==> config.mk <==
export PLATFORM = ihp-sg13g2
export DESIGN_NAME = peridot_phy_uart_fifo
export DESIGN_NICKNAME = d
export VERILOG_FILES = /design/src/rtl/peridot_uart_pkg.sv /design/src/rtl/peridot_uart_sync_fifo.sv /design/src/rtl/peridot_phy_uart_fifo.sv
export SDC_FILE = /design/constraint.sdc
export NUM_CORES = 1
export LEC_CHECK = 0
export ABC_AREA = 1
export BUFFER_PORTS_ARGS = -buffer_cell sg13g2_buf_2
export CORE_MARGIN = 22
export CORE_UTILIZATION = 60
export CTS_CLUSTER_DIAMETER = 40
export DETAILED_ROUTE_END_ITERATION = 12
export GPL_TIMING_DRIVEN = 1
export PLACE_DENSITY_LB_ADDON = 0.3
export SYNTH_ARGS = -nofsm -noshare
export SYNTH_HDL_FRONTEND = slang
export SYNTH_SLANG_ARGS = --single-unit
==> constraint.sdc <==
create_clock -name clk -period 3.2 [get_ports clk]
set_clock_uncertainty 0.2 [all_clocks]
set_input_delay 0.16 -clock clk [delete_from_list [all_inputs] [get_ports clk]]
set_output_delay 0.16 -clock clk [all_outputs]
set_load 0.01 [all_outputs]
==> src/rtl/peridot_uart_pkg.sv <==
// -----------------------------------------------------------------------------
// peridot_uart_pkg
// Shared definitions for the peridot host UART physical layer:
//   - receive / transmit FSM state encodings
//   - bit-period calculation from clock frequency and baud rate
//   - minimum legal bit period (16 clocks)
// -----------------------------------------------------------------------------
package peridot_uart_pkg;

  localparam int MIN_BIT_CYCLE = 16;

  typedef enum logic [1:0] {
    RX_IDLE  = 2'd0,
    RX_START = 2'd1,
    RX_DATA  = 2'd2,
    RX_STOP  = 2'd3
  } rx_state_t;

  typedef enum logic [1:0] {
    TX_IDLE  = 2'd0,
    TX_START = 2'd1,
    TX_DATA  = 2'd2,
    TX_STOP  = 2'd3
  } tx_state_t;

  // Clocks per serial bit (integer division, truncating)
  function automatic int calc_bit_cycle(input int clk_hz, input int baud);
    return clk_hz / baud;
  endfunction

endpackage

==> src/rtl/peridot_uart_sync_fifo.sv <==
// -----------------------------------------------------------------------------
// peridot_uart_sync_fifo
// Single-clock show-ahead FIFO, 2**DEPTH words of WIDTH bits.
// Ports:
//   clk, reset_n (async active-low), clear (sync flush)
//   wr_en/wr_data  : write; accepted when not full, or when full and a read
//                    is accepted in the same cycle
//   rd_en/rd_data  : read; rd_data shows the head word (0 when empty)
//   usedw          : occupancy 0..2**DEPTH
//   full, empty    : status
// -----------------------------------------------------------------------------
module peridot_uart_sync_fifo #(
  parameter int WIDTH = 8,
  parameter int DEPTH = 4
) (
  input  logic             clk,
  input  logic             reset_n,
  input  logic             clear,
  input  logic             wr_en,
  input  logic [WIDTH-1:0] wr_data,
  input  logic             rd_en,
  output logic [WIDTH-1:0] rd_data,
  output logic [DEPTH:0]   usedw,
  output logic             full,
  output logic             empty
);

  localparam int WORDS = 1 << DEPTH;

  logic [WIDTH-1:0] mem_q [WORDS];
  logic [DEPTH-1:0] wr_ptr_q;
  logic [DEPTH-1:0] rd_ptr_q;
  logic [DEPTH:0]   count_q;
  logic             wr_ok_s;
  logic             rd_ok_s;

  assign empty   = (count_q == {(DEPTH+1){1'b0}});
  // count never exceeds WORDS, so its MSB alone marks full
  assign full    = count_q[DEPTH];
  assign usedw   = count_q;
  assign rd_ok_s = rd_en && !empty;
  // when full, a simultaneous read frees the slot being written
  assign wr_ok_s = wr_en && (!full || rd_ok_s);
  assign rd_data = empty ? {WIDTH{1'b0}} : mem_q[rd_ptr_q];

  // storage array, no reset needed (contents are masked while empty)
  always_ff @(posedge clk) begin
    if (wr_ok_s && !clear) begin
      mem_q[wr_ptr_q] <= wr_data;
    end
  end

  // pointers and occupancy counter
  always_ff @(posedge clk or negedge reset_n) begin
    if (!reset_n) begin
      wr_ptr_q <= {DEPTH{1'b0}};
      rd_ptr_q <= {DEPTH{1'b0}};
      count_q  <= {(DEPTH+1){1'b0}};
    end else if (clear) begin
      wr_ptr_q <= {DEPTH{1'b0}};
      rd_ptr_q <= {DEPTH{1'b0}};
      count_q  <= {(DEPTH+1){1'b0}};
    end else begin
      if (wr_ok_s) begin
        wr_ptr_q <= wr_ptr_q + DEPTH'(1);
      end
      if (rd_ok_s) begin
        rd_ptr_q <= rd_ptr_q + DEPTH'(1);
      end
      case ({wr_ok_s, rd_ok_s})
        2'b10:   count_q <= count_q + (DEPTH+1)'(1);
        2'b01:   count_q <= count_q - (DEPTH+1)'(1);
        default: count_q <= count_q;
      endcase
    end
  end

endmodule

==> src/rtl/peridot_phy_uart_fifo.sv <==
// -----------------------------------------------------------------------------
// peridot_phy_uart_fifo
// Host UART physical layer: receiver + transmitter with FIFOs both ways.
// Ports:
//   clk, reset_n (async active-low), clear (sync flush of FIFOs/flags/rx FSM)
//   rxd / txd                     : serial line (txd idles high)
//   out_valid/out_ready/out_data  : Avalon-ST source of received bytes
//   in_valid/in_ready/in_data     : Avalon-ST sink of bytes to transmit
//   rx_usedw                      : rx FIFO occupancy
//   rx_overrun, rx_frameerr       : sticky status, cleared by clear
//   tx_empty                      : tx FIFO empty and transmitter idle
//   rts_n / cts_n                 : flow control, only when the macro
//                                   PERIDOT_UART_RTSCTS_EN is defined
// -----------------------------------------------------------------------------
module peridot_phy_uart_fifo
  import peridot_uart_pkg::*;
#(
  parameter int CLOCK_FREQUENCY = 100000000,
  parameter int UART_BAUDRATE   = 115200,
  parameter int RXFIFO_DEPTH    = 6,
  parameter int TXFIFO_DEPTH    = 4,
  parameter int STOP_BITS       = 1,
  parameter int RTS_THRESHOLD   = 48
) (
  input  logic                  clk,
  input  logic                  reset_n,
  input  logic                  clear,
  input  logic                  rxd,
  output logic                  txd,
  input  logic                  out_ready,
  output logic                  out_valid,
  output logic [7:0]            out_data,
  output logic                  in_ready,
  input  logic                  in_valid,
  input  logic [7:0]            in_data,
  output logic [RXFIFO_DEPTH:0] rx_usedw,
  output logic                  rx_overrun,
  output logic                  rx_frameerr,
  output logic                  tx_empty
`ifdef PERIDOT_UART_RTSCTS_EN
  ,
  output logic                  rts_n,
  input  logic                  cts_n
`endif
);

  localparam int BIT_CYCLE = calc_bit_cycle(CLOCK_FREQUENCY, UART_BAUDRATE);
  localparam int CNT_W     = $clog2(BIT_CYCLE * 2);
  localparam int UW        = RXFIFO_DEPTH + 1;
  localparam int TUW       = TXFIFO_DEPTH + 1;

  localparam logic [CNT_W-1:0] CNT_ZERO  = {CNT_W{1'b0}};
  localparam logic [CNT_W-1:0] CNT_ONE   = CNT_W'(1);
  localparam logic [CNT_W-1:0] BIT_LAST  = CNT_W'(BIT_CYCLE - 1);
  localparam logic [CNT_W-1:0] HALF_LAST = CNT_W'(BIT_CYCLE / 2 - 1);
  localparam logic [CNT_W-1:0] STOP_LAST = CNT_W'(BIT_CYCLE * STOP_BITS - 1);

  if (BIT_CYCLE < MIN_BIT_CYCLE) begin : g_bad_bit_cycle
    $error("peridot_phy_uart_fifo: BIT_CYCLE below minimum");
  end
  if (STOP_BITS != 1 && STOP_BITS != 2) begin : g_bad_stop_bits
    $error("peridot_phy_uart_fifo: STOP_BITS must be 1 or 2");
  end
  if (RTS_THRESHOLD < 8 || RTS_THRESHOLD > (1 << RXFIFO_DEPTH)) begin : g_bad_rts
    $error("peridot_phy_uart_fifo: RTS_THRESHOLD out of range");
  end

  // ---------------------------------------------------------------- receive
  logic       rxd_meta_q, rxd_sync_q, rxd_prev_q;
  logic       rxd_fall_s;
  rx_state_t  rx_state_q;
  logic [CNT_W-1:0] rx_cnt_q;
  logic [2:0] rx_bit_q;
  logic [7:0] rx_shreg_q;
  logic       rx_push_q;
  logic       rx_wait_high_q;
  logic       rx_frameerr_q;
  logic       rx_overrun_q;
  logic       rx_pop_s;
  logic       rx_empty_s;
  logic       rx_full_s;
  logic       rx_overrun_evt_s;

  // rxd 2-FF synchroniser plus one delayed copy for falling-edge detection
  always_ff @(posedge clk or negedge reset_n) begin
    if (!reset_n) begin
      rxd_meta_q <= 1'b1;
      rxd_sync_q <= 1'b1;
      rxd_prev_q <= 1'b1;
    end else begin
      rxd_meta_q <= rxd;
      rxd_sync_q <= rxd_meta_q;
      rxd_prev_q <= rxd_sync_q;
    end
  end

  assign rxd_fall_s = rxd_prev_q && !rxd_sync_q;

  // receive FSM; rx_push_q is a one-cycle write strobe issued after a good stop
  always_ff @(posedge clk or negedge reset_n) begin
    if (!reset_n) begin
      rx_state_q     <= RX_IDLE;
      rx_cnt_q       <= CNT_ZERO;
      rx_bit_q       <= 3'd0;
      rx_shreg_q     <= 8'h00;
      rx_push_q      <= 1'b0;
      rx_wait_high_q <= 1'b0;
      rx_frameerr_q  <= 1'b0;
    end else if (clear) begin
      rx_state_q     <= RX_IDLE;
      rx_push_q      <= 1'b0;
      rx_wait_high_q <= 1'b0;
      rx_frameerr_q  <= 1'b0;
    end else begin
      rx_push_q <= 1'b0;
      case (rx_state_q)
        RX_IDLE: begin
          if (rxd_fall_s) begin
            rx_cnt_q   <= HALF_LAST;
            rx_state_q <= RX_START;
          end
        end
        RX_START: begin
          if (rx_cnt_q == CNT_ZERO) begin
            // line back high at mid start bit: treat as a glitch
            if (rxd_sync_q) begin
              rx_state_q <= RX_IDLE;
            end else begin
              rx_cnt_q   <= BIT_LAST;
              rx_bit_q   <= 3'd0;
              rx_state_q <= RX_DATA;
            end
          end else begin
            rx_cnt_q <= rx_cnt_q - CNT_ONE;
          end
        end
        RX_DATA: begin
          if (rx_cnt_q == CNT_ZERO) begin
            rx_shreg_q <= {rxd_sync_q, rx_shreg_q[7:1]};
            rx_cnt_q   <= BIT_LAST;
            rx_bit_q   <= rx_bit_q + 3'd1;
            if (rx_bit_q == 3'd7) begin
              rx_state_q <= RX_STOP;
            end
          end else begin
            rx_cnt_q <= rx_cnt_q - CNT_ONE;
          end
        end
        RX_STOP: begin
          if (rx_wait_high_q) begin
            // after a framing error, hold off until the line is idle again
            if (rxd_sync_q) begin
              rx_wait_high_q <= 1'b0;
              rx_state_q     <= RX_IDLE;
            end
          end else if (rx_cnt_q == CNT_ZERO) begin
            if (rxd_sync_q) begin
              rx_push_q  <= 1'b1;
              rx_state_q <= RX_IDLE;
            end else begin
              rx_frameerr_q  <= 1'b1;
              rx_wait_high_q <= 1'b1;
            end
          end else begin
            rx_cnt_q <= rx_cnt_q - CNT_ONE;
          end
        end
        default: begin
          rx_state_q <= RX_IDLE;
        end
      endcase
    end
  end

  assign rx_pop_s         = out_valid && out_ready;
  assign rx_overrun_evt_s = rx_push_q && rx_full_s && !rx_pop_s;
  assign out_valid        = !rx_empty_s;
  assign rx_frameerr      = rx_frameerr_q;
  assign rx_overrun       = rx_overrun_q;

  // sticky overrun flag; clear takes priority over a coincident drop
  always_ff @(posedge clk or negedge reset_n) begin
    if (!reset_n) begin
      rx_overrun_q <= 1'b0;
    end else if (clear) begin
      rx_overrun_q <= 1'b0;
    end else if (rx_overrun_evt_s) begin
      rx_overrun_q <= 1'b1;
    end
  end

  peridot_uart_sync_fifo #(
    .WIDTH (8),
    .DEPTH (RXFIFO_DEPTH)
  ) u_rx_fifo (
    .clk     (clk),
    .reset_n (reset_n),
    .clear   (clear),
    .wr_en   (rx_push_q),
    .wr_data (rx_shreg_q),
    .rd_en   (rx_pop_s),
    .rd_data (out_data),
    .usedw   (rx_usedw),
    .full    (rx_full_s),
    .empty   (rx_empty_s)
  );

  // --------------------------------------------------------- flow control
  logic cts_ok_s;

`ifdef PERIDOT_UART_RTSCTS_EN
  localparam logic [UW-1:0] RTS_HI = UW'(RTS_THRESHOLD);
  localparam logic [UW-1:0] RTS_LO = UW'(RTS_THRESHOLD - 8);

  logic rts_q;
  logic cts_meta_q, cts_sync_q;

  // rts_n with hysteresis: assert stop at RTS_HI, release below RTS_LO
  always_ff @(posedge clk or negedge reset_n) begin
    if (!reset_n) begin
      rts_q <= 1'b0;
    end else if (rx_usedw >= RTS_HI) begin
      rts_q <= 1'b1;
    end else if (rx_usedw < RTS_LO) begin
      rts_q <= 1'b0;
    end
  end

  // cts_n 2-FF synchroniser; resets to "stop" until the peer is seen
  always_ff @(posedge clk or negedge reset_n) begin
    if (!reset_n) begin
      cts_meta_q <= 1'b1;
      cts_sync_q <= 1'b1;
    end else begin
      cts_meta_q <= cts_n;
      cts_sync_q <= cts_meta_q;
    end
  end

  assign rts_n    = rts_q;
  assign cts_ok_s = !cts_sync_q;
`else
  assign cts_ok_s = 1'b1;
`endif

  // --------------------------------------------------------------- transmit
  tx_state_t        tx_state_q;
  logic [CNT_W-1:0] tx_cnt_q;
  logic [2:0]       tx_bit_q;
  logic [7:0]       tx_shreg_q;
  logic             txd_q;
  logic             tx_empty_q;
  logic             tx_load_s;
  logic             tx_full_s;
  logic             tx_fifo_empty_s;
  logic [7:0]       tx_rd_data_s;
  logic [TUW-1:0]   tx_usedw_s;

  assign in_ready = !tx_full_s;

  // a new byte may be taken when idle or in the last cycle of the stop bits
  assign tx_load_s = ((tx_state_q == TX_IDLE) ||
                      ((tx_state_q == TX_STOP) && (tx_cnt_q == CNT_ZERO))) &&
                     !tx_fifo_empty_s && !clear && cts_ok_s;

  // transmit FSM; txd_q is set one cycle ahead so the start bit begins
  // two cycles after the load
  always_ff @(posedge clk or negedge reset_n) begin
    if (!reset_n) begin
      tx_state_q <= TX_IDLE;
      tx_cnt_q   <= CNT_ZERO;
      tx_bit_q   <= 3'd0;
      tx_shreg_q <= 8'h00;
      txd_q      <= 1'b1;
    end else begin
      case (tx_state_q)
        TX_IDLE: begin
          txd_q <= 1'b1;
          if (tx_load_s) begin
            tx_shreg_q <= tx_rd_data_s;
            tx_cnt_q   <= BIT_LAST;
            tx_state_q <= TX_START;
          end
        end
        TX_START: begin
          txd_q <= 1'b0;
          if (tx_cnt_q == CNT_ZERO) begin
            tx_cnt_q   <= BIT_LAST;
            tx_bit_q   <= 3'd0;
            tx_state_q <= TX_DATA;
          end else begin
            tx_cnt_q <= tx_cnt_q - CNT_ONE;
          end
        end
        TX_DATA: begin
          txd_q <= tx_shreg_q[0];
          if (tx_cnt_q == CNT_ZERO) begin
            tx_shreg_q <= {1'b0, tx_shreg_q[7:1]};
            tx_bit_q   <= tx_bit_q + 3'd1;
            if (tx_bit_q == 3'd7) begin
              tx_cnt_q   <= STOP_LAST;
              tx_state_q <= TX_STOP;
            end else begin
              tx_cnt_q <= BIT_LAST;
            end
          end else begin
            tx_cnt_q <= tx_cnt_q - CNT_ONE;
          end
        end
        TX_STOP: begin
          txd_q <= 1'b1;
          if (tx_cnt_q == CNT_ZERO) begin
            if (tx_load_s) begin
              tx_shreg_q <= tx_rd_data_s;
              tx_cnt_q   <= BIT_LAST;
              tx_state_q <= TX_START;
            end else begin
              tx_state_q <= TX_IDLE;
            end
          end else begin
            tx_cnt_q <= tx_cnt_q - CNT_ONE;
          end
        end
        default: begin
          txd_q      <= 1'b1;
          tx_state_q <= TX_IDLE;
        end
      endcase
    end
  end

  // idle indicator: nothing queued and the shifter has finished
  always_ff @(posedge clk or negedge reset_n) begin
    if (!reset_n) begin
      tx_empty_q <= 1'b1;
    end else begin
      tx_empty_q <= (tx_usedw_s == {TUW{1'b0}}) && (tx_state_q == TX_IDLE);
    end
  end

  assign txd      = txd_q;
  assign tx_empty = tx_empty_q;

  peridot_uart_sync_fifo #(
    .WIDTH (8),
    .DEPTH (TXFIFO_DEPTH)
  ) u_tx_fifo (
    .clk     (clk),
    .reset_n (reset_n),
    .clear   (clear),
    .wr_en   (in_valid && in_ready),
    .wr_data (in_data),
    .rd_en   (tx_load_s),
    .rd_data (tx_rd_data_s),
    .usedw   (tx_usedw_s),
    .full    (tx_full_s),
    .empty   (tx_fifo_empty_s)
  );

endmodule

[After elaboration in Yosys (flattened, before gate mapping)]
Memory sizes are Yosys's and may differ from the RTL's.
Cells that the tools add are included.
Cells by class
  add/subtract/negate cells: 12
  eq/ne operators: 31
  mux-type cells: 75
  bitwise logic cells: 1
  reduce and logical (&&, ||, !) cells: 53
Operators by type and width (number)
  $mux 11: 9
  $pmux 11 s4: 1
  $mux 8: 5
  $pmux 11 s3: 1
  $mux 2: 14
  $mux 6: 4
  $ne 2x2->1 const B: 12
  $pmux 8 s3: 1
  $logic_not 11->1: 2
  $mux 1: 22
  $sub 11x1->11 const B: 2
  $reduce_and 5->1: 4
  $reduce_bool 2->1: 9
  $mux 4: 4
  $pmux 2 s4: 2
  $logic_and 1x1->1: 15
  $mux 3: 5
  $ne 3x3->1 const B: 5
  $pmux 7 s2: 1
  $add 6x1->6 const B: 2
  $eq 2x2->1 const B: 6
  $pmux 3 s2: 2
  $pmux 5 s2: 1
  $reduce_and 3->1: 3
  22 further kinds: 40
Word-level totals
  register bits after elaboration: 89
  bits in writable memories: 640
  bits of input ports: 14
  output and inout bits: 21
  logic and storage cells: 197
  memories kept: 2
Memories
  u_rx_fifo.mem_q: depth 64, bits a word 8, rd ports 1, clocked after Yosys merged registers in 0, write ports 1, line peridot_uart_sync_fifo.sv:30  | logic [WIDTH-1:0] mem_q [WORDS];
  u_tx_fifo.mem_q: depth 16, bits a word 8, rd ports 1, clocked after Yosys merged registers in 0, write ports 1, line peridot_uart_sync_fifo.sv:30

[Longest topological paths before layout]
Gate-level depths: netlist of run 1.
  word-level depth: 11
  depth in mapped cells: 19
  gate-level depth less buffers: 17

[Hierarchy]
Synthesis of run 1 repeated with hierarchy kept, for this count alone.
Second synthesis, totals
  cell total of the unflattened synthesis: 4032
  area, all modules: 64651.4 µm²
By module, submodules not included
  peridot_uart_sync_fifo (u_rx_fifo): times used 1, cells an instance 2905, area each 47030.6 µm², sequential area each 26013.1 µm²
  peridot_uart_sync_fifo (u_tx_fifo): times used 1, cells an instance 758, area each 12241.2 µm², sequential area each 6907.4 µm²
  peridot_phy_uart_fifo: times used 1, cells an instance 369, area each 5379.6 µm², sequential area each 2792.4 µm²

[Least setup slack after synthesis of run 1]
Ideal clock, no wire load.
  path type: flip-flop to flip-flop
  start: register u_rx_fifo.count_q[3] (netlist: u_rx_fifo.usedw[3])
  end: register u_rx_fifo.count_q[4] (netlist: u_rx_fifo.usedw[4])
  library setup time: 131 ps
  arrival time: 1488 ps
  data required time: 2869 ps
  slack: 1381 ps
  cell stages (with the launch flop): 18
  buffers on the path: 3
  clock period less this slack: 1819 ps
  cell sequence: dfrbpq_1 -> inv_1 -> nand4_1 -> nor4_1 -> buf_4 -> nor2_2 -> nand2_2 -> buf_8 -> inv_8 -> nand2_1 -> inv_1 -> a21oi_1 -> o21ai_1 -> buf_2 -> a21oi_1 -> nand2b_1 -> nand3_1 -> o21ai_1
On the way
  word-level cells in the longest chain between the ends: 9
  elaborated cells on any way between the ends: 13
  classes of those cells: 2 x add/sub; 2 x eq/ne; 2 x mux; 7 x reduce/logical
RTL lines
  start, declared: line peridot_uart_sync_fifo.sv:33  | logic [DEPTH:0] count_q;
  start signal, assigned: line peridot_uart_sync_fifo.sv:58  | count_q <= {(DEPTH+1){1'b0}};
  start signal, assigned: line peridot_uart_sync_fifo.sv:62  | count_q <= {(DEPTH+1){1'b0}};
  start signal, assigned: line peridot_uart_sync_fifo.sv:71  | 2'b10: count_q <= count_q + (DEPTH+1)'(1);
  $logic_not 7->1: line peridot_uart_sync_fifo.sv:37  | assign empty = (count_q == {(DEPTH+1){1'b0}});
  $logic_not 1->1: line peridot_uart_sync_fifo.sv:41, peridot_phy_uart_fifo.sv:177
  $logic_and 1x1->1: line peridot_phy_uart_fifo.sv:175  | assign rx_pop_s = out_valid && out_ready;
  $logic_and 1x1->1: line peridot_uart_sync_fifo.sv:41  | assign rd_ok_s = rd_en && !empty;
  $logic_or 1x1->1: line peridot_uart_sync_fifo.sv:43  | assign wr_ok_s = wr_en && (!full || rd_ok_s);
  $logic_and 1x1->1: line peridot_uart_sync_fifo.sv:43
  $eq 2x1->1 / $eq 2x2->1 (equally long branches): line peridot_uart_sync_fifo.sv:70  | case ({wr_ok_s, rd_ok_s})
  $pmux 7 s2: line peridot_uart_sync_fifo.sv:70
  $mux 7: line peridot_uart_sync_fifo.sv:59  | end else if (clear) begin
Several ways; a longest one is shown, not always the timed one.
A chain may end at the register's enable or synchronous reset.

[Worst setup path in the final report of run 1]
  start: register u_rx_fifo.rd_ptr_q[2]
  end: output port out_data[4]
On the way
  word-level cells in the longest chain between the ends: 2
RTL lines
  start, declared: line peridot_uart_sync_fifo.sv:32  | logic [DEPTH-1:0] rd_ptr_q;
  start signal, assigned: line peridot_uart_sync_fifo.sv:57  | rd_ptr_q <= {DEPTH{1'b0}};
  start signal, assigned: line peridot_uart_sync_fifo.sv:61  | rd_ptr_q <= {DEPTH{1'b0}};
  start signal, assigned: line peridot_uart_sync_fifo.sv:68  | rd_ptr_q <= rd_ptr_q + DEPTH'(1);
  $mem_v2 64x8
  $mux 8: line peridot_uart_sync_fifo.sv:44  | assign rd_data = empty ? {WIDTH{1'b0}} : mem_q[rd_ptr_q];
  end, declared: line peridot_phy_uart_fifo.sv:32  | output logic [7:0] out_data,
Every way passes these cells.

==> impl.org, run 1 <==
** Cells and area
- In the final layout, the share of cells above drive strength 1 is 6.24%.
- For this run, the post-layout net count is 4947.
- ANT cells :: 0
- Area Growth Syn to Fin :: 23.3%

** Clock network
- Clock-pin slew was measured on the worst setup and hold paths at 0.02 ns.
- Counting the buffers created by CTS gives 178.
- Clock Latency Late Sink :: 0.39 ns
- The tree built by TritonCTS fans out to 729 sinks.
- Number of setup buffers added after CTS :: 0
- Longest Clk Path Bufs :: 4
- CTS tree :: built
- Count of H-tree levels built during CTS :: 5
- The cell sitting at the root of the clock tree is a sg13g2_buf_16.

** Worst setup path
- Maximum fanout along the worst path :: 8
- The worst register-to-register path has a depth of 13.
- In this run the critical register-to-register path is launched from tx_cnt_q[0]$_DFF_PN0_.
- In this design, the stage delay of the slowest critical-path cell is 0.35 ns.
- Max stage delay cell, worst path :: sg13g2_dfrbpq_1
- STA classifies the critical path startpoint as a flop.
- Count of buffering cells on the critical path with inverters included :: 6
- CP Data Required Time :: 2.84 ns
- Data on the critical path arrives at its endpoint at 2.58 ns.
- The worst register-to-register path has a setup slack of 0.69 ns.
- Cell repeated most along the worst path :: sg13g2_buf_1
- In this run the critical register-to-register path is captured at tx_shreg_q[2]$_DFFE_PN0P_.
- Critical Path End Type :: primary output
- The cell family contributing the most delay on the critical path is buffers and inverters.
- The critical path is of the reg -> out type.
- The signal on the critical path passes through buf_2 -> buf_1 -> buf_1 -> buf_1 -> buf_1 -> a21oi_1 -> o21ai_1 -> nand3_1 -> nand2_1 -> a221oi_1 -> o21ai_1 -> a21oi_1 -> buf_2.

** Drt
- Total number of vias :: 31.0k
- For this block, wires on Metal2 add up to 66400 um.
- The first routing iteration left 2223 violations.
- Pre-Repair DR Iteration Count :: 5
- Dividing the detail-routed via count by the number of cells gives 6.19.
- Metal4 wire length :: 9610 um
- DRC errors left :: 0
- Routed WL per cell :: 27.5 um
- Summed over all layers, the routed wires come to 138000 um.
- The count of nets left with antenna violations once routing finished came out at 0.
- Metal3 routed WL :: 61700 um

** Logic synthesis
- For this run, the number of Yosys warnings is 1.
- Count of unique library cells instantiated by Yosys :: 35
- Proportion of synthesized area in mux cells :: 0.173%
- The synthesized netlist devotes 17.9% of its cell area to compound gates.
- After technology mapping, the gate count stands at 4007.
- Mean Syn Cell Area :: 15.7 um2
- Cell type with the highest aggregate area in the netlist :: sg13g2_dfrbpq_1
- The synthesized netlist devotes 0.138% of its cell area to XOR and XNOR gates.
- Count of state elements after synthesis :: 729
- After synthesis, the largest area contributor takes up 56.6% of total cell area.
- Post-synthesis sequential area ratio :: 56.6%
- Netlist Area Pre-Place :: 0.0631 mm2
- Largest family of logic cells by synthesized area :: simple AND/OR/NAND/NOR gates
- Of the total synthesized cell area, the portion taken by AND, OR, NAND and NOR gates is 18.5%.
- By area the synthesized netlist is led by sg13g2_dfrbpq_1 57%, sg13g2_o21ai_1 12%, sg13g2_nand2_1 11%.
- In the synthesized netlist the dominant register cell turns out to be sg13g2_dfrbpq_1.

** Timing
- Minimum clock period :: 2.94 ns
- Adding up every negative setup slack in the final design gives 0 ns.
- Fmax :: 0.340 GHz
- Setup violations remaining at the end of the flow were counted as 0.
- Transition time at the pin with the least slew margin :: 0.750 ns
- Final period utilization :: 92.0%
- Number of max-slew violations in the final report :: 0
- Final count of hold timing violations :: 0
- Unrepaired setup endpoints after global routing :: no
- Normalized max-slew margin :: 70.1%
- The max-fanout violation count is 1.
- Minimum setup slack in the final design :: 0.255 ns

** Floorplanning
- For this configuration, the core starts out at a cell density of 60.6%.
- The flow inserted 0 tap cells.
- The initialized floorplan defines 85 standard-cell rows.
- In this run the count of I/O pins placed on the die edge is 35.
- The floorplan step defined a core boundary enclosing 0.104 mm2.
- Full die area :: 0.136 mm2
- Width of the chip :: 368 um
- Overall die height :: 368 um

** Power
- Clock network power share :: 46.9%
- Power spread over the standard cell area amounts to 341 mW/mm2.
- Sw Share :: 17.3%
- Leakage power of the design :: 2210 nW
- VDD sags by at most 37.3 mV.
- Proportion of power drawn by combinational gates :: 5.2%
- The internal portion of the total power is 21.9 mW.
- Of the total power, registers draw 47.9%.
- Net switching component of the power :: 4.60 mW

** Global routing
- Pin count of the biggest net entering global routing :: 17
- The first global-routing pass estimated 210000 um of wire.
- Aggregate global-route resource usage :: 12.9%
- Number of antenna violations at the first check in global routing :: 0
- Vias in the first global route :: 29.9k
- Overall overflow remaining after global route :: 0

** Placement
- Input and output buffers added on the ports amount to 34.
- GP Congestion :: 0.486
- Summed over all nets, the half-perimeter wirelength after detailed placement is 99100 um.
- Post-place setup slack :: 0.543 ns

** Worst hold path
- Worst Hold Depth :: 0
- In this run the worst hold path is classified as reg -> reg.
- The worst hold path begins at rxd_sync_q$_DFF_PN1_.
- Sink of the worst hold path :: rxd_prev_q$_DFF_PN1_

** Job
- Across the run, the number of max-cap violations was 0.

** Status
- Run status :: complete, but fails checks
- Failing checks :: max-fanout violations
worst max path at each step:
stage | slack [ns] | startpoint | cells after the start | to
floorplan | 1.38 | u_rx_fifo.usedw[3]$_DFFE_PN0P_ | 17 | u_rx_fifo.usedw[4]$_DFFE_PN0P_
global placement | 0.71 | u_rx_fifo.rd_ptr_q[0]$_DFFE_PN0P_ | 12 | out_data[2]
detailed placement | 0.54 | u_rx_fifo.rd_ptr_q[0]$_DFFE_PN0P_ | 11 | out_data[6]
CTS | 0.09 | u_rx_fifo.rd_ptr_q[0]$_DFFE_PN0P_ | 13 | out_data[1]
global route | 0.006 | u_rx_fifo.rd_ptr_q[2]$_DFFE_PN0P_ | 13 | out_data[4]
finish | 0.26 | u_rx_fifo.rd_ptr_q[2]$_DFFE_PN0P_ | 13 | out_data[4]
synth_stat cells, types with 5 or more instances:
library cell / instances
sg13g2_dfrbpq_1: 729
sg13g2_inv_1: 197
sg13g2_nand2b_1: 113
sg13g2_nand4_1: 19
sg13g2_nor4_1: 7
sg13g2_a221oi_1: 56
sg13g2_nand3_1: 187
sg13g2_buf_4: 5
sg13g2_nand3b_1: 7
sg13g2_nor3_1: 42
sg13g2_nor2b_1: 42
sg13g2_nand2_1: 916
sg13g2_nand2_2: 6
sg13g2_buf_1: 325
sg13g2_a22oi_1: 43
sg13g2_a21o_1: 27
sg13g2_o21ai_1: 820
sg13g2_nor2_2: 12
sg13g2_mux2_1: 6
sg13g2_and2_1: 11
sg13g2_buf_2: 66
sg13g2_xnor2_1: 5
sg13g2_a21oi_1: 246
sg13g2_nor2_1: 104
routing by layer:
metal   vias up  GRT usage (%)  share of wire (%)
Metal2    14300           30.9                 48
Metal4       35          0.684                7.0
Metal5        -         0.0374               0.23
Metal1    15300              -                  -
Metal3     1414           21.1                 45
registers in the layout, summed over array words and instances (netlist names), 5 cells and up:
signal and flops:
u_rx_fifo.rd_ptr_q 6, tx_shreg_q 8, u_rx_fifo.wr_ptr_q 6, tx_cnt_q 11, u_rx_fifo.mem_q 512, u_tx_fifo.usedw 5, u_tx_fifo.mem_q 128, u_rx_fifo.usedw 7
rx_shreg_q 8, rx_cnt_q 11
final cells by class:
type / count / area (um2)
flip-flops and latches: 729 / 35700
repair buffers: 505 / 3900
clock inverters: 56 / 377
multi-input cells: 2677 / 23100
fillers: 4300 / 26300
clock buffers: 205 / 8840
tie cells: 640 / 4640
inverters: 202 / 1130
kinds of logic after synthesis:
family / Yosys count
simple gates: 1473
flops: 729
compound gates: 1192
mux: 6
xor+xnor: 6
buf+inv: 600
other cells: 1
power groups by stage:
stage / registers, mW / clock network, mW / logic, mW
4_1_cts: 12.7 / 12.4 / 1.35
3_3_place_gp: 12.8 / 0 / 1.28
2_1_floorplan: 12.7 / 0 / 0.902
3_5_place_dp: 12.8 / 0 / 1.31
5_1_grt: 12.7 / 12.8 / 1.53
6_report: 12.7 / 12.4 / 1.38
layout by cell type (no fill, tap or decap), types with 6 or more instances in the layout:
| master | Yosys | routed |
|---|---|---|
| sg13g2_nand2_1 | 916 | 916 |
| sg13g2_o21ai_1 | 820 | 820 |
| sg13g2_dfrbpq_1 | 729 | 729 |
| sg13g2_tiehi | 1 | 640 |
| sg13g2_buf_1 | 325 | 436 |
| sg13g2_a21oi_1 | 246 | 246 |
| sg13g2_inv_1 | 197 | 226 |
| sg13g2_nand3_1 | 187 | 187 |
| sg13g2_buf_16 | 0 | 184 |
| sg13g2_nand2b_1 | 113 | 113 |
| sg13g2_nor2_1 | 104 | 103 |
| sg13g2_a221oi_1 | 56 | 56 |
| sg13g2_buf_2 | 66 | 53 |
| sg13g2_a22oi_1 | 43 | 43 |
| sg13g2_nor3_1 | 42 | 42 |
| sg13g2_nor2b_1 | 42 | 42 |
| sg13g2_a21o_1 | 27 | 27 |
| sg13g2_inv_2 | 2 | 22 |
| sg13g2_buf_8 | 2 | 21 |
| sg13g2_nand4_1 | 19 | 19 |
| sg13g2_dlygate4sd3_1 | 0 | 15 |
| sg13g2_nor2_2 | 12 | 13 |
| sg13g2_and2_1 | 11 | 11 |
| sg13g2_inv_4 | 2 | 9 |
| sg13g2_nand3b_1 | 7 | 7 |
| sg13g2_nor4_1 | 7 | 7 |
| sg13g2_nand2_2 | 6 | 6 |
| sg13g2_mux2_1 | 6 | 6 |
metrics by stage:
| step | util [%] | power (mW) | instances | hold slack [ns] | instance area [um2] |
|---|---|---|---|---|---|
| after floorplan | - | 13.7 | 4646 | -0.0164 | 67700 |
| after global placement | 65.6 | 14.1 | 4738 | -0.00580 | 68300 |
| after detailed placement | 65.6 | 14.1 | 4738 | -0.00891 | 68300 |
| after CTS | 74.7 | 26.5 | 5014 | 0.0509 | 77700 |
| after global routing | 74.7 | 27.0 | 5014 | 0.0610 | 77800 |
| final | 74.7 | 26.5 | 5014 | 0.0463 | 77800 |
repair_timing:
action / CTS / global route
gates resized for setup: 0 / 2
hold buffers: 15 / 0
hold endpoints to repair: 104 / 0
setup endpoints to repair: 0 / 3
Power figures use the tool's default switching activity.
==> run 2: changes to the inputs <==
--- a/config.mk
+++ b/config.mk
@@ -12,7 +12,7 @@
 export CTS_CLUSTER_DIAMETER = 40
 export DETAILED_ROUTE_END_ITERATION = 12
 export GPL_TIMING_DRIVEN = 1
-export PLACE_DENSITY_LB_ADDON = 0.3
+export PLACE_DENSITY = 0.86
 export SYNTH_ARGS = -nofsm -noshare
 export SYNTH_HDL_FRONTEND = slang
 export SYNTH_SLANG_ARGS = --single-unit
==> run 2 against run 1 <==
  * The flow finishes with violations (negative hold slack, max-fanout violations)
  * Die area stayed put
  * Worst setup slack worse by 0.029 ns
  * Hold slack got worse by 0.050 ns
  * Critical endpoint is now out_data[0]
  * Final area shrank 0.58%
==> impl.org, run 2 (synthesis gave the netlist of run 1 again) <==
** Clock network
- The buffer levels on the longest clock path is 4 (unchanged).
- The number of buffers added for setup after CTS was 0 (unchanged).
- The number of H-tree branching levels is 5 (unchanged).
- Reg clk slew, reported paths :: 0.02 ns (about the same)
- Clk Tree Root Cell :: sg13g2_buf_16
- CTS tree :: built
- The number of hold buffers added after cts came to 14 (-1).
- The post-cts resize count is 0 (unchanged).
- # clock sinks :: 729 (unchanged)
- The total clock buffers created by CTS was 167 (-6.2%).
- Clock Latency Late Sink :: 0.40 ns (about the same)

** Drt
- The initial detailed-routing violation count is 2489 (+12%).
- The DRC violation count after routing came to 0 (unchanged).
- The per-cell routed wire length is 29.4 um (+6.7%).
- The first-pass detailed-route iteration total was 5 (unchanged).
- Final ANT Viol Nets :: 0 (unchanged)
- The routed wire length came to 147000 um (+6.6%).
- Vias per cell :: 6.50 (+5.0%)
- The vias after detailed routing is 32.5k (+4.9%).
- The post-route Metal2 wirelength came to 71000 um (+7.0%).
- Metal4 wire length :: 16700 um (+73%)
- The Metal3 routed wirelength is 58800 um (-4.6%).

** Power
- The cell-internal power is 21.5 mW (-2.0%).
- Proportion of power drawn by combinational gates :: 5.3% (about the same)
- Power share of the sequential group :: 48.7% (+0.8 points)
- The leakage power total was 2270 nW (+3.1%).
- The clock network fraction of total power came to 45.9% (-1.0 points).
- Worst supply voltage drop on vdd :: 19.8 mV (-47%)
- The net switching power is 4.58 mW (-0.40%).
- Sw Share :: 17.6% (+0.24 points)
- Power per cell area :: 337 mW/mm2 (-1.2%)

** Timing
- The post-layout minimum cycle time came to 2.97 ns (+0.0289 ns).
- The highest achievable clock rate is 0.336 GHz (-0.97%).
- The final-layout worst hold slack was -0.00386 ns (-0.0502 ns).
- Number of max-slew violations in the final report :: 0 (unchanged)
- The number of setup violations in the final report is 0 (unchanged).
- Transition time at the pin with the least slew margin :: 0.775 ns (+0.0248 ns)
- The worst relative slew slack is 69.1% (-0.99 points).
- The period utilization came to 92.9% (+0.90 points).
- Setup repair after global routing left no endpoint under its margin.
- The summed negative setup slack over all endpoints came to 0 ns (unchanged).
- Final count of hold timing violations :: 1 (+1)
- The max-fanout violation count was 1 (unchanged).

** Worst setup path
- Cell repeated most along the worst path :: sg13g2_buf_1
- The biggest cell delay along the critical path was 0.22 ns (-0.13 ns).
- Maximum fanout along the worst path :: 7 (-1)
- Count of buffering cells on the critical path with inverters included :: 6 (unchanged)
- The worst register-to-register path begins at u_rx_fifo.usedw[6]$_DFFE_PN0P_.
- Worst-path cell chain :: buf_1 -> buf_1 -> buf_1 -> buf_1 -> buf_1 -> o21ai_1 -> a21oi_1 -> nor3_1 -> nor3_1 -> o21ai_1 -> and2_1 -> a221oi_1 -> buf_2
- CP Data Required Time :: 2.84 ns (about the same)
- The worst setup path is captured at a primary output.
- Arrival time of data at the critical path endpoint :: 2.61 ns (+0.03 ns)
- Max stage delay cell, worst path :: sg13g2_a221oi_1
- Family of cells with the greatest summed delay on the critical path :: buffers and inverters
- The critical path starts at u_rx_fifo.rd_ptr_q[2]$_DFFE_PN0P_.
- Worst setup SP type :: flop
- The critical path is of the reg -> out type.

** Status
- Failing checks :: negative hold slack, max-fanout violations
- Run status :: complete, but fails checks

** Cells and area
- Most common cell after layout, fill and taps aside :: sg13g2_nand2_1
- Commonest cells after routing, fill and taps aside :: 916 x sg13g2_nand2_1, 820 x sg13g2_o21ai_1, 729 x sg13g2_dfrbpq_1
- Largest Register :: u_rx_fifo.mem_q
- The share of cells above drive strength 1 came to 5.81% (-0.43 points).
- The number of antenna repair diodes is 0 (unchanged).
- Layout Nets :: 4938 (-0.18%)
- Area Growth Syn to Fin :: 22.6%
- Flip-flop count of the largest register, all copies and words added :: 512 (unchanged)
- Non-Filler Instances :: 5006 (-0.16%)
- Largest registers :: u_rx_fifo.mem_q: 512 flops, u_tx_fifo.mem_q: 128 flops

** Global routing
- The via count of the first global-routing pass was 30.8k (+3.2%).
- Wire length of the first global-routing pass :: 223000 um (+6.5%)
- Pin count of the biggest net entering global routing :: 17 (unchanged)
- Overall overflow remaining after global route :: 0 (unchanged)
- Aggregate global-route resource usage :: 13.8% (+0.86 points)
- The number of antenna violations at the first check in global routing is 0 (unchanged).

** Floorplanning
- The starting density of the core is 60.6% (unchanged).
- Width of the chip :: 368 um (unchanged)
- The number of top-level pins was 35 (unchanged).
- The die area was 0.136 mm2 (unchanged).
- Area of the core :: 0.104 mm2 (unchanged)
- The number of well taps was 0 (unchanged).
- The number of core rows came to 85 (unchanged).
- The overall die height came to 368 um (unchanged).

** Placement
- The half-perimeter wire length after detailed placement came to 99100 um (about the same).
- Placed Cells incl. Taps :: 4741 (+0.063%)
- The count of buffers from port buffering was 34 (unchanged).
- The global placement routability congestion came to 0.481 (-1.1%).

** Worst hold path
- In this run the most critical hold path is launched from rxd_meta_q$_DFF_PN1_.
- In this run the worst hold path is classified as reg -> reg.

** Job
- The number of max-cap violations is 0 (unchanged).
run 2: final timing paths:
| check | slack, ns | depth (start not counted) | end |
|---|---|---|---|
| setup / recovery | 0.23 | 13 | out_data[0] |
| min in group asynchronous | 0.19 | 2 | rxd_meta_q$_DFF_PN1_ |
| hold reg to reg | -0.004 | 0 | rxd_sync_q$_DFF_PN1_ |
| setup reg to reg | 0.57 | 9 | u_rx_fifo.mem_q[60][0]$_DFFE_PP_ |
| max in group asynchronous | 1.75 | 5 | u_rx_fifo.wr_ptr_q[3]$_DFFE_PN0P_ |
| hold / removal | -0.004 | 0 | rxd_sync_q$_DFF_PN1_ |
run 2: through the flow:
step | area (um2) | util [%] | power, mW | setup slack (ns)
6_report | 77300 | 74.3 | 26.0 | 0.226
5_1_grt | 77300 | 74.3 | 26.5 | 0.0304
4_1_cts | 77300 | 74.3 | 25.9 | 0.192
3_5_place_dp | 68300 | 65.6 | 14.1 | 0.700
3_3_place_gp | 68300 | 65.6 | 14.0 | 0.742
2_1_floorplan | 67700 | - | 13.7 | 1.38
run 2: final cells by class:
cell class / instances / area [um2]
clock inverter: 62 / 419
fill: 4057 / 26800
sequential: 729 / 35700
tie: 640 / 4640
inverter: 202 / 1130
multi-input combinational: 2677 / 23100
timing repair buffer: 507 / 3880
clock buffer: 189 / 8380
run 2: layer usage:
layer | vias to the layer above | part of all wire (%) | track usage (%)
Metal1 | 15200 | - | -
Metal2 | 15000 | 48 | 35.0
Metal3 | 2237 | 40 | 19.8
Metal4 | 45 | 11 | 2.01
Metal5 | - | 0.39 | 0.0823
run 2: power groups by stage:
| stage | clock network [mW] | registers, mW | logic [mW] |
|---|---|---|---|
| floorplan | 0 | 12.7 | 0.902 |
| global placement | 0 | 12.8 | 1.25 |
| detailed placement | 0 | 12.8 | 1.29 |
| CTS | 11.9 | 12.7 | 1.34 |
| global route | 12.3 | 12.7 | 1.52 |
| finish | 12.0 | 12.7 | 1.39 |
